### src/rtl/uart_cap_pkg.sv
// Shared types and constants for the UART capture receiver.
package uart_cap_pkg;
   localparam int unsigned UART_MIN_DIV   = 4;
   localparam int unsigned UART_DATA_BITS = 8;

   typedef enum logic [2:0] {
      IDLE,
      START,
      DATA,
      STOP,
      BREAK
   } uart_cap_state_e;
endpackage

### src/rtl/uart_cap_fifo.sv
// First-word-fall-through synchronous FIFO with registered head, valid and occupancy.
module uart_cap_fifo #(
   parameter int unsigned DEPTH = 8,
   parameter int unsigned WIDTH = 8
) (
   input  logic                     clk,
   input  logic                     rst,
   input  logic                     clr,
   input  logic                     push,
   input  logic [WIDTH-1:0]         wdata,
   input  logic                     pop,
   output logic [WIDTH-1:0]         rdata,
   output logic                     valid,
   output logic [$clog2(DEPTH):0]   level,
   output logic                     overflow
);
   localparam int unsigned AW = $clog2(DEPTH);

   logic [WIDTH-1:0] mem [DEPTH];
   logic [AW-1:0]    wr_ptr, rd_ptr, rd_nxt;
   logic             empty, full, do_push, do_pop;

   assign empty   = (level == '0);
   assign full    = (level == (AW+1)'(DEPTH));
   assign do_pop  = pop & ~empty;
   // A pop in the same cycle frees the slot a full-FIFO push needs.
   assign do_push = push & (~full | do_pop);
   assign rd_nxt  = rd_ptr + AW'(1);
   assign valid   = ~empty;

   always_ff @(posedge clk) begin
      if (do_push && !clr) mem[wr_ptr] <= wdata;
   end

   always_ff @(posedge clk or posedge rst) begin
      if (rst) begin
         wr_ptr   <= '0;
         rd_ptr   <= '0;
         level    <= '0;
         overflow <= 1'b0;
         rdata    <= '0;
      end else if (clr) begin
         wr_ptr   <= '0;
         rd_ptr   <= '0;
         level    <= '0;
         overflow <= 1'b0;
         rdata    <= '0;
      end else begin
         if (do_push) wr_ptr <= wr_ptr + AW'(1);
         if (do_pop)  rd_ptr <= rd_nxt;
         if (push && !do_push) overflow <= 1'b1;
         if (do_push && !do_pop)      level <= level + (AW+1)'(1);
         else if (do_pop && !do_push) level <= level - (AW+1)'(1);
         // Head register tracks the entry that will be at rd_ptr next cycle.
         if (do_pop)
            rdata <= (level == (AW+1)'(1)) ? wdata : mem[rd_nxt];
         else if (do_push && empty)
            rdata <= wdata;
      end
   end
endmodule

### src/rtl/uart_rx_capture.sv
// 8N1 UART receiver: synchronizer, bit timer, framing FSM and shift register feeding a byte FIFO.
module uart_rx_capture
   import uart_cap_pkg::*;
#(
   parameter int unsigned FIFO_DEPTH = 8,
   parameter int unsigned DIV_W      = 16
) (
   input  logic                          clk,
   input  logic                          rst,
   input  logic [DIV_W-1:0]              cfg_div_i,
   input  logic                          clr_i,
   input  logic                          rx_i,
   output logic [7:0]                    rx_data_o,
   output logic                          rx_valid_o,
   input  logic                          rx_ready_i,
   output logic                          frame_err_o,
   output logic                          overflow_o,
   output logic [$clog2(FIFO_DEPTH):0]   level_o,
   output logic                          busy_o
);
   localparam int unsigned BW = $clog2(UART_DATA_BITS);

   uart_cap_state_e             state;
   logic [2:0]                  sync_q;
   logic                        rx_s, fall;
   logic [DIV_W-1:0]            div_eff, div_q, cnt;
   logic                        expire;
   logic [BW-1:0]               bit_cnt;
   logic [UART_DATA_BITS-1:0]   shreg;
   logic                        push;

   assign rx_s    = sync_q[1];
   assign fall    = sync_q[2] & ~sync_q[1];
   assign div_eff = (cfg_div_i < DIV_W'(UART_MIN_DIV)) ? DIV_W'(UART_MIN_DIV) : cfg_div_i;
   assign expire  = (cnt == '0);
   assign push    = (state == STOP) && expire && rx_s;
   assign busy_o  = (state != IDLE);

   always_ff @(posedge clk or posedge rst) begin
      if (rst) sync_q <= '1;
      else     sync_q <= {sync_q[1:0], rx_i};
   end

   // Counter holds cycles remaining, so reloads are one less than the interval.
   always_ff @(posedge clk or posedge rst) begin
      if (rst) begin
         state       <= IDLE;
         cnt         <= '0;
         div_q       <= DIV_W'(UART_MIN_DIV);
         bit_cnt     <= '0;
         shreg       <= '0;
         frame_err_o <= 1'b0;
      end else begin
         frame_err_o <= 1'b0;
         if (!expire) cnt <= cnt - DIV_W'(1);
         case (state)
            IDLE: if (fall) begin
               div_q <= div_eff;
               cnt   <= (div_eff >> 1) - DIV_W'(1);
               state <= START;
            end
            START: if (expire) begin
               if (rx_s) state <= IDLE;
               else begin
                  cnt     <= div_q - DIV_W'(1);
                  bit_cnt <= '0;
                  state   <= DATA;
               end
            end
            DATA: if (expire) begin
               shreg   <= {rx_s, shreg[UART_DATA_BITS-1:1]};
               cnt     <= div_q - DIV_W'(1);
               bit_cnt <= bit_cnt + BW'(1);
               if (bit_cnt == BW'(UART_DATA_BITS-1)) state <= STOP;
            end
            STOP: if (expire) begin
               if (rx_s) state <= IDLE;
               else begin
                  frame_err_o <= 1'b1;
                  state       <= BREAK;
               end
            end
            BREAK: if (rx_s) state <= IDLE;
            default: state <= IDLE;
         endcase
      end
   end

   uart_cap_fifo #(.DEPTH(FIFO_DEPTH), .WIDTH(UART_DATA_BITS)) u_fifo (
      .clk      (clk),
      .rst      (rst),
      .clr      (clr_i),
      .push     (push),
      .wdata    (shreg),
      .pop      (rx_ready_i),
      .rdata    (rx_data_o),
      .valid    (rx_valid_o),
      .level    (level_o),
      .overflow (overflow_o)
   );
endmodule

### config.mk
export PLATFORM = asap7
export DESIGN_NAME = uart_rx_capture
export DESIGN_NICKNAME = d
export VERILOG_FILES = /design/src/rtl/uart_cap_pkg.sv /design/src/rtl/uart_cap_fifo.sv /design/src/rtl/uart_rx_capture.sv
export SDC_FILE = /design/constraint.sdc
export NUM_CORES = 1
export LEC_CHECK = 0
export ABC_CLOCK_PERIOD_IN_PS = 220
export BUFFER_PORTS_ARGS = -buffer_cell BUFx2_ASAP7_75t_R
export CORE_MARGIN = 1
export CORE_UTILIZATION = 50
export CORNER = BC
export CTS_CLUSTER_DIAMETER = 20
export CTS_CLUSTER_SIZE = 25
export DETAILED_ROUTE_END_ITERATION = 10
export GPL_TIMING_DRIVEN = 0
export PLACE_DENSITY = 0.72
export SYNTH_ARGS = -nofsm -noshare
export SYNTH_HDL_FRONTEND = slang
export SYNTH_SLANG_ARGS = --single-unit
export TNS_END_PERCENT = 50
### constraint.sdc
# times in ps, capacitances in fF
create_clock -name clk -period 220 [get_ports clk]
set_input_delay 44 -clock clk [delete_from_list [all_inputs] [get_ports clk]]
set_output_delay 44 -clock clk [all_outputs]
set_load 5 [all_outputs]
==> flow_summary.toml, run 1 <==
[placed_design]
pre_cts_ws_ps = -33.40
dp_hpwl_um = 1546
dp_cells = 937
portBuffers = 34
place_congestion = 0.5682

[timing]
hold_violations = 0
tns_ps = -439.1
holdWs_ps = 3.388
fin_skew_ps = 4.337
worst_slack_ps = -13.94
slew_headroom = 0.1990
worst_slew_pin_slew_ps = 256.3
rsz0062_at_grt = "yes"
max_freq_mhz = 4275
finalCriticalPeriod_ps = 233.9
setup_viol = 54
period_share = 1.063
slew_violations = 0

[synth]
ys_seq_elements = 133
ys.flop_type = "DFFASRHQNx1"
netlist_instances = 729
synth_top_area_cell = "DFFASRHQNx1"
async_reset_ff_frac = 0.5188
syn_area_um2 = 105.0
synth_top_area_frac = 0.2491
yosysWarnings = 1
synth.distinct_cells = 38
synth_area_per_cell_um2 = 0.1441
synth.yosys.seq_area_share = 0.4268
synth_area_leaders = "DFFASRHQNx1, DFFHQNx1, AOI21x1"

[clocking]
tritoncts.num_buffers = 17
clockBufferDepth = 2
htreeDepth = 4
cts.sinks = 133
clk_pin_slew_worst_paths_ps = 12
clk_latency_ps = 63
cts_tree = "done"
cts-root-buf = "BUFx4"

[die]
rows = 53
die_w_um = 16.49
io_pins = 37
design.die.area_um2 = 272.0
core_um2 = 206.3
die_y_um = 16.49
start_util = 0.5090

[worst_setup_path]
critical_path_class = "reg -> reg"
startpoint_type = "flip-flop"
end_kind = "flip-flop"
reg2reg_depth = 6
critPathMaxFanout = 8
cp.arrival_ps = 285
critPathRequiredTime_ps = 271

[run_status]
violations = "setup timing"
status = "complete, but fails checks"

[final_layout]
diodes = 0
nNetsFinal = 929
syn2layout_area_growth_pct = 21.20
final_common_cell = "BUFx2"
post_route_cells_drive_above_1_share = 0.4402
layout_common_cells = "BUFx2, AOI21x1, DFFASRHQNx1, TIEHIx1, DFFHQNx1"
multi_input_area_um2 = 57.58
regArea_um2 = 44.82
instances_no_fill = 1026
fillCellCount = 1005

[global_routing]
grt_overflow = 0
grt_max_degree = 70
grtUsageTotal = 0.1013
grt_pass1_vias = 7102
grt_pass1_wl_um = 3491

[hold_path]
hold_depth = 3
hp-class = "in -> reg"

[route]
postRouteAntennaNets = 0
dr_wl_m3_um = 1171
routed_wl_um = 2193
remaining_drc_errors = 0
firstDrtPassIters = 4
first_iter_violations = 167
wl_m2_um = 788
dr_wl_m4_um = 193
wl_per_cell_um = 2.137
viasPerCell = 7.371
via_count = 7563

[power]
p_leak_nw = 81.41
peakVddDrop_uv = 10900
power_density_nw_per_um2 = 32000

[job]
maxCapViolCount = 0
[stage by stage]
| stage | cell area (um^2) | total power [mW] | utilization |
|---|---|---|---|
| after detailed placement | 113.7 | 2.767 | 0.5510 |
| after global routing | 127.3 | 4.180 | 0.6169 |
| after floorplan | 108.1 | 2.555 | - |
| after CTS | 125.2 | 4.014 | 0.6066 |
| after global placement | 113.7 | 2.752 | 0.5510 |
| final | 127.3 | 4.073 | 0.6169 |
[registers in the layout, indices dropped and copies added (netlist names)]
name	count
u_fifo.rdata	8
u_fifo.rd_ptr	3
sync_q	3
u_fifo.wr_ptr	3
u_fifo.level	4
frame_err_o	1
cnt	16
u_fifo.overflow	1
state	3
div_q	16
shreg	8
bit_cnt	3
u_fifo.mem	64
[power by group]
part | switching, mW | leakage (nW) | internal (mW) | total (mW)
Combinational | 0.814 | 60.1 | 0.910 | 1.72
Sequential | 0.156 | 15.6 | 1.08 | 1.23
Clock | 0.401 | 5.69 | 0.715 | 1.12
Total | 1.37 | 81.4 | 2.70 | 4.07
[path summary, 6_finish.rpt]
kind                         startpoint               end  slack [ps]
setup / recovery                 cnt[8]  u_fifo.mem[6][2]         -14
hold / removal             cfg_div_i[0]          div_q[0]           3
setup reg to reg                 cnt[8]  u_fifo.mem[6][2]         -14
hold reg to reg               sync_q[0]         sync_q[1]          30
max in group asynchronous           rst         sync_q[1]          81
min in group asynchronous           rst   u_fifo.level[0]          30
[kinds of logic (layout without fill, tap and decap cells)]
logic type | after synthesis | count (layout) | share of synthesized area
xor+xnor | 40 | 40 | 0.06122
buf+inv | 83 | 206 | 0.04776
flops | 133 | 133 | 0.4268
compound gates | 201 | 201 | 0.2246
other cells | 1 | 69 | 0.0004165
simple gates | 271 | 271 | 0.2392
[synth_stat cells, types with 4 or more instances]
| cell type | number |
|---|---|
| AND2x2 | 92 |
| AOI21x1 | 79 |
| DFFASRHQNx1 | 69 |
| DFFHQNx1 | 64 |
| NAND2x1 | 47 |
| AND3x1 | 42 |
| INVx1 | 41 |
| BUFx2 | 39 |
| XNOR2x2 | 38 |
| OA21x2 | 30 |
| AO21x1 | 26 |
| OA22x2 | 26 |
| OR3x1 | 21 |
| OR4x1 | 18 |
| OAI21x1 | 14 |
| AND4x1 | 12 |
| NOR2x1 | 12 |
| OA211x2 | 10 |
| OR2x2 | 9 |
| AO222x2 | 7 |
| OR5x1 | 6 |
| AND4x2 | 4 |
[final cells by class]
type                    instances  share of cell area
multi-input cells             512              0.4523
flip-flops and latches        133              0.3521
repair buffers                 93             0.05922
clock buffers                  24             0.04227
plain buffers                  41             0.02680
well taps                     106             0.02428
tie cells                      69             0.02371
inverters                      41             0.01432
clock inverters                 7            0.004926
[routing by layer]
layer / up-vias / track usage / part of all wire
M1: 2838 / - / -
M2: 4265 / 0.2223 / 0.36
M3: 416 / 0.2187 / 0.53
M4: 44 / 0.03034 / 0.088
M5: 0 / 0.02127 / 0.018
M6: 0 / 0 / 0
M7: - / 0 / 0
[worst max-delay path, cell delays in order (launching register included)]
cell and delay (ps):
DFFASRHQNx1 51, AND4x2 35, NAND2x2 9, OR4x1 36, OR5x2 55, AND2x4 22, AOI21x1 8
[what timing repair did]
action,in CTS,in global routing
hold buffers,14,2
resized for setup,42,20
pin swaps,10,18
setup buffers,29,13
hold endpoints to repair,12,2
endpoints found under the setup margin,96,76
gates cloned,0,1
Note: power is estimated with default switching activity, not from simulation.
==> run 2: changes to the inputs <==
--- a/config.mk
+++ b/config.mk
@@ -7,14 +7,14 @@
 export LEC_CHECK = 0
 export ABC_CLOCK_PERIOD_IN_PS = 220
 export BUFFER_PORTS_ARGS = -buffer_cell BUFx2_ASAP7_75t_R
-export CORE_MARGIN = 1
-export CORE_UTILIZATION = 50
+export CORE_UTILIZATION = 31
 export CORNER = BC
 export CTS_CLUSTER_DIAMETER = 20
 export CTS_CLUSTER_SIZE = 25
 export DETAILED_ROUTE_END_ITERATION = 10
 export GPL_TIMING_DRIVEN = 0
-export PLACE_DENSITY = 0.72
+export MAX_ROUTING_LAYER = M5
+export PLACE_DENSITY = 0.5
 export SYNTH_ARGS = -nofsm -noshare
 export SYNTH_HDL_FRONTEND = slang
 export SYNTH_SLANG_ARGS = --single-unit
==> run 2 against run 1 <==
The run still ends with setup timing unresolved. Global-route usage is 0.95 points lower. Routed wire length is 7.1% higher. Die area is 53% higher. Cell count is 3.0% higher. Maximum frequency is 2.2% higher. Non-clock buffer count is 2 higher. Clock skew is 0.088 ps higher. Combinational power hardly changed. Sequential cell count stayed put. Critical path type unchanged.
==> flow_summary.toml, run 2 (synthesis gave the netlist of run 1 again) <==
[run_status]
status = "complete, but fails checks"
violations = "setup timing"

[global_routing]
grt_pass1_vias = 6713
grtUsageTotal = 0.09185
grt_pass1_wl_um = 3628
grt_max_degree = 70
grt_overflow = 0

[clocking]
cts_tree = "done"
clockBufferDepth = 2
cts-root-buf = "BUFx4"
cts.sinks = 133
htreeDepth = 4
tritoncts.num_buffers = 17
clk_pin_slew_worst_paths_ps = 12
clk_latency_ps = 65

[worst_setup_path]
crit_chain = "BUFx6f -> OR4x1 -> OR4x2 -> OR5x2 -> AND2x4 -> AOI21x1"
reg2reg_to = "u_fifo.mem[6][0]"
end_kind = "flip-flop"
cp.arrival_ps = 281
reg2reg_depth = 6
rr_startpoint = "state[1]"
cp_slowest_cell = "OR5x2"
critPathRequiredTime_ps = 272
reg2reg_slack_ps = -9
startpoint_type = "flip-flop"
cp_top_family = "simple AND/OR/NAND/NOR gates"
critPathMaxFanout = 8
critical_path_class = "reg -> reg"
cpPeakStageDelay_ps = 48
cp.buffers_inverters = 1

[hold_path]
hp-class = "in -> reg"
whs_endpoint = "div_q[1]"
hold_depth = 3
min_from = "cfg_div_i[1]"

[final_layout]
post_route_cells_drive_above_1_share = 0.4431
reg_top3 = "u_fifo.mem x64, cnt x16, div_q x16"
top_register = "u_fifo.mem"
nNetsFinal = 931
final_common_cell = "AND2x2"
diodes = 0
syn2layout_area_growth_pct = 20.63
fillCellCount = 1635
largest_reg_flops = 64
layout_common_cells = "AND2x2, BUFx2, AOI21x1"

[timing]
finalCriticalPeriod_ps = 229.0
worst_slew_pin_slew_ps = 271.6
worst_slack_ps = -8.956
slew_headroom = 0.1511
fin_skew_ps = 4.425
slew_violations = 0
max_freq_mhz = 4368
tns_ps = -146.4
hold_violations = 0
rsz0062_at_grt = "yes"
period_share = 1.041
setup_viol = 33

[job]
maxCapViolCount = 0

[die]
core_um2 = 332.1
rows = 67
start_util = 0.3162
io_pins = 37
design.die.area_um2 = 416.4
die_w_um = 20.41
die_y_um = 20.41

[placed_design]
place_congestion = 0.6176
pre_cts_ws_ps = -35.14
dp_hpwl_um = 1652
portBuffers = 34

[route]
wl_per_cell_um = 2.222
remaining_drc_errors = 0
viasPerCell = 6.837
dr_wl_m3_um = 1187
dr_wl_m4_um = 95
wl_m2_um = 1016
via_count = 7227
first_iter_violations = 182
postRouteAntennaNets = 0
routed_wl_um = 2349
firstDrtPassIters = 4

[power]
power_density_nw_per_um2 = 30990
peakVddDrop_uv = 6402
p_leak_nw = 78.10
[run 2: cell types whose count changed in the layout (fill, tap and decap cells not counted), moves of 2 or more]
cell	previous run	this run
BUFx6f	7	5
INVx4	0	2
BUFx3	46	50
AND2x4	32	5
AND2x2	61	88
CKINVDCx5p33	0	4
BUFx24	3	0
INVx5	1	3
[run 2: through the flow]
step,std cells,total power [mW],cell area [um^2],hold slack [ps],utilization
after floorplan,797,2.555,108.1,30.83,-
after global placement,965,2.781,114.5,31.39,0.3447
after detailed placement,965,2.780,114.5,31.26,0.3447
after CTS,1044,3.893,125.2,2.688,0.3770
final,1057,3.926,126.7,6.254,0.3814
after global routing,1057,4.062,126.7,4.305,0.3814
[run 2: worst max-delay path by stage]
stage	start	endpoint	slack (ps)	cells past startpoint
floorplan	div_q[1]	cnt[14]	-16	6
global placement	cnt[0]	u_fifo.rdata[7]	-35	7
detailed placement	cnt[0]	u_fifo.rdata[7]	-35	7
CTS	state[1]	u_fifo.mem[2][2]	-11	6
global route	state[1]	u_fifo.mem[2][0]	-16	6
finish	state[1]	u_fifo.mem[6][0]	-9	6
[run 2: what timing repair did]
item,4_1_cts,5_1_grt
setup buffers,31,13
setup endpoints to repair,97,68
cloned,0,0
hold endpoints to repair,15,0
pin swaps,12,11
hold buffers,17,0
gates resized for setup,25,9
[run 2: layer usage]
layer  track usage  share of wire
M2          0.1631           0.43
M4         0.01590          0.040
M3          0.1444           0.51
M7               -              0
M6               -              0
M5         0.01935          0.021
[run 2: worst reg2reg max path: cells and delay by family, from the launching register on]
family	cells	stage delay (ps)
AO/OA/AOI/OAI	1	8
flip-flops	1	45
buffers and inverters	1	17
AND/OR/NAND/NOR	4	148
[run 2: power by group]
group          switching, mW  internal, mW  total (mW)
clock network          0.453         0.509       0.961
registers              0.154          1.07        1.23
logic                  0.813         0.922        1.74
total                   1.42          2.51        3.93
[run 2: layout make-up]
type / count / area, um^2 / share of cell area
sequential: 133 / 44.82 / 0.3538
buffer: 41 / 3.397 / 0.02682
tie: 69 / 3.018 / 0.02382
clock inverter: 14 / 2.449 / 0.01933
tap: 134 / 3.907 / 0.03084
inverter: 41 / 1.823 / 0.01439
multi-input combinational: 512 / 56.02 / 0.4422
timing repair buffer: 95 / 7.655 / 0.06042
clock buffer: 18 / 3.601 / 0.02843
==> run 3: changes to the inputs <==
--- a/config.mk
+++ b/config.mk
@@ -13,7 +13,6 @@
 export CTS_CLUSTER_SIZE = 25
 export DETAILED_ROUTE_END_ITERATION = 10
 export GPL_TIMING_DRIVEN = 0
-export MAX_ROUTING_LAYER = M5
 export PLACE_DENSITY = 0.5
 export SYNTH_ARGS = -nofsm -noshare
 export SYNTH_HDL_FRONTEND = slang
==> run 3 against run 2 <==
Design area about the same. Register-to-register slack is essentially flat. Routed wire length decreased by 0.13%. Cell count barely moved. Sequential cell count is the same. Non-clock buffer count fell by 1. Sequential share of layout area about the same. Total power barely moved. The run still ends with setup timing unresolved. Worst hold slack better by 0.24 ps. Largest power group unchanged.
==> flow_summary.toml, run 3 (synthesis gave the netlist of run 1 again) <==
[timing]
setup_viol = 26
max_freq_mhz = 4351
fin_skew_ps = 4.638
worst_slew_pin_slew_ps = 271.7
slew_violations = 0
finalCriticalPeriod_ps = 229.8
rsz0062_at_grt = "yes"
worst_slack_ps = -9.808
period_share = 1.045
slew_headroom = 0.1509
hold_violations = 0
holdWs_ps = 6.495

[clocking]
clk_pin_slew_worst_paths_ps = 12
cts-root-buf = "BUFx4"
tritoncts.num_buffers = 17
clk_latency_ps = 65
cts_tree = "done"
clockBufferDepth = 2
htreeDepth = 4
cts.sinks = 133

[placed_design]
portBuffers = 34
pre_cts_ws_ps = -35.08
dp_hpwl_um = 1652
place_congestion = 0.5660

[worst_setup_path]
rr_startpoint = "state[1]"
cp.arrival_ps = 282
critPathMaxFanout = 8
critical_path_class = "reg -> reg"
end_kind = "flip-flop"
startpoint = "state[1]"
critPathRequiredTime_ps = 273
startpoint_type = "flip-flop"

[route]
wl_m2_um = 1011
remaining_drc_errors = 0
dr_wl_m4_um = 101
postRouteAntennaNets = 0
firstDrtPassIters = 3
dr_wl_m3_um = 1176
wl_per_cell_um = 2.222
via_count = 7307
routed_wl_um = 2346
viasPerCell = 6.920
first_iter_violations = 199

[hold_path]
hp-class = "in -> reg"
min_from = "cfg_div_i[1]"

[final_layout]
reg_top3 = "u_fifo.mem x64, cnt x16, div_q x16"
post_route_cells_drive_above_1_share = 0.4425
fillCellCount = 1633
largest_reg_flops = 64
nNetsFinal = 930
final_common_cell = "AND2x2"
layout_common_cells = "AND2x2, BUFx2, AOI21x1"
diodes = 0
syn2layout_area_growth_pct = 20.55
top_register = "u_fifo.mem"

[job]
maxCapViolCount = 0

[power]
p_leak_nw = 78.02
power_mw = 3.922
peakVddDrop_uv = 6420
power_density_nw_per_um2 = 30980

[die]
io_pins = 37
design.die.area_um2 = 416.4
start_util = 0.3162
die_y_um = 20.41
core_um2 = 332.1
die_w_um = 20.41
rows = 67

[global_routing]
grtUsageTotal = 0.07043
grt_max_degree = 70
grt_pass1_vias = 6753
grt_pass1_wl_um = 3629
grt_overflow = 0

[run_status]
status = "complete, but fails checks"
violations = "setup timing"
run 3: metal layers:
layer	track usage	up-vias	part of all wire
M1	-	2842	-
M7	0.001498	-	0.0026
M5	0.01985	2	0.021
M3	0.1430	243	0.50
M2	0.1618	4167	0.43
M4	0.01723	51	0.043
M6	0	2	0
run 3: power by group:
part	total [mW]	switching [mW]	internal (mW)
Combinational	1.73	0.810	0.918
Clock	0.964	0.455	0.509
Sequential	1.23	0.155	1.07
Total	3.92	1.42	2.50
run 3: timing repair:
action,CTS,global route
hold endpoints to repair,15,0
setup buffers,31,12
setup endpoints to repair,97,69
resized for setup,25,9
cloned,0,0
hold buffers,17,0
pin swaps,12,11
run 3: cell type report:
class / count / area (um^2) / area share
clock buffers: 18 / 3.601 / 0.02845
plain buffers: 41 / 3.397 / 0.02683
tie cells: 69 / 3.018 / 0.02384
clock inverters: 14 / 2.449 / 0.01935
well taps: 134 / 3.907 / 0.03086
repair buffers: 94 / 7.567 / 0.05977
multi-input cells: 512 / 56.02 / 0.4425
inverters: 41 / 1.823 / 0.01440
flip-flops and latches: 133 / 44.82 / 0.3540
run 3: final timing paths:
path	end	slack (ps)	cells past startpoint
worst max-delay path	u_fifo.mem[6][0]	-10	6
worst min-delay path	div_q[1]	6	3
worst max register to register	u_fifo.mem[6][0]	-10	6
worst min register to register	sync_q[1]	31	1
max in group asynchronous	sync_q[2]	78	2
min in group asynchronous	u_fifo.overflow	29	2
run 3: stage by stage:
step	std cells	setup TNS (ps)	cell area [um^2]	util
after floorplan	797	-200.6	108.1	-
after global placement	965	-1943	114.5	0.3447
after detailed placement	965	-1932	114.5	0.3447
after CTS	1044	-191.2	125.2	0.3770
after global routing	1056	-390.4	126.6	0.3812
final	1056	-155.1	126.6	0.3812
run 3: critical path: stages (launching register included):
cell         delay [ps]
DFFASRHQNx1          45
BUFx6f               17
OR4x1                33
OR4x2                41
OR5x2                49
AND2x4               22
AOI21x1               8
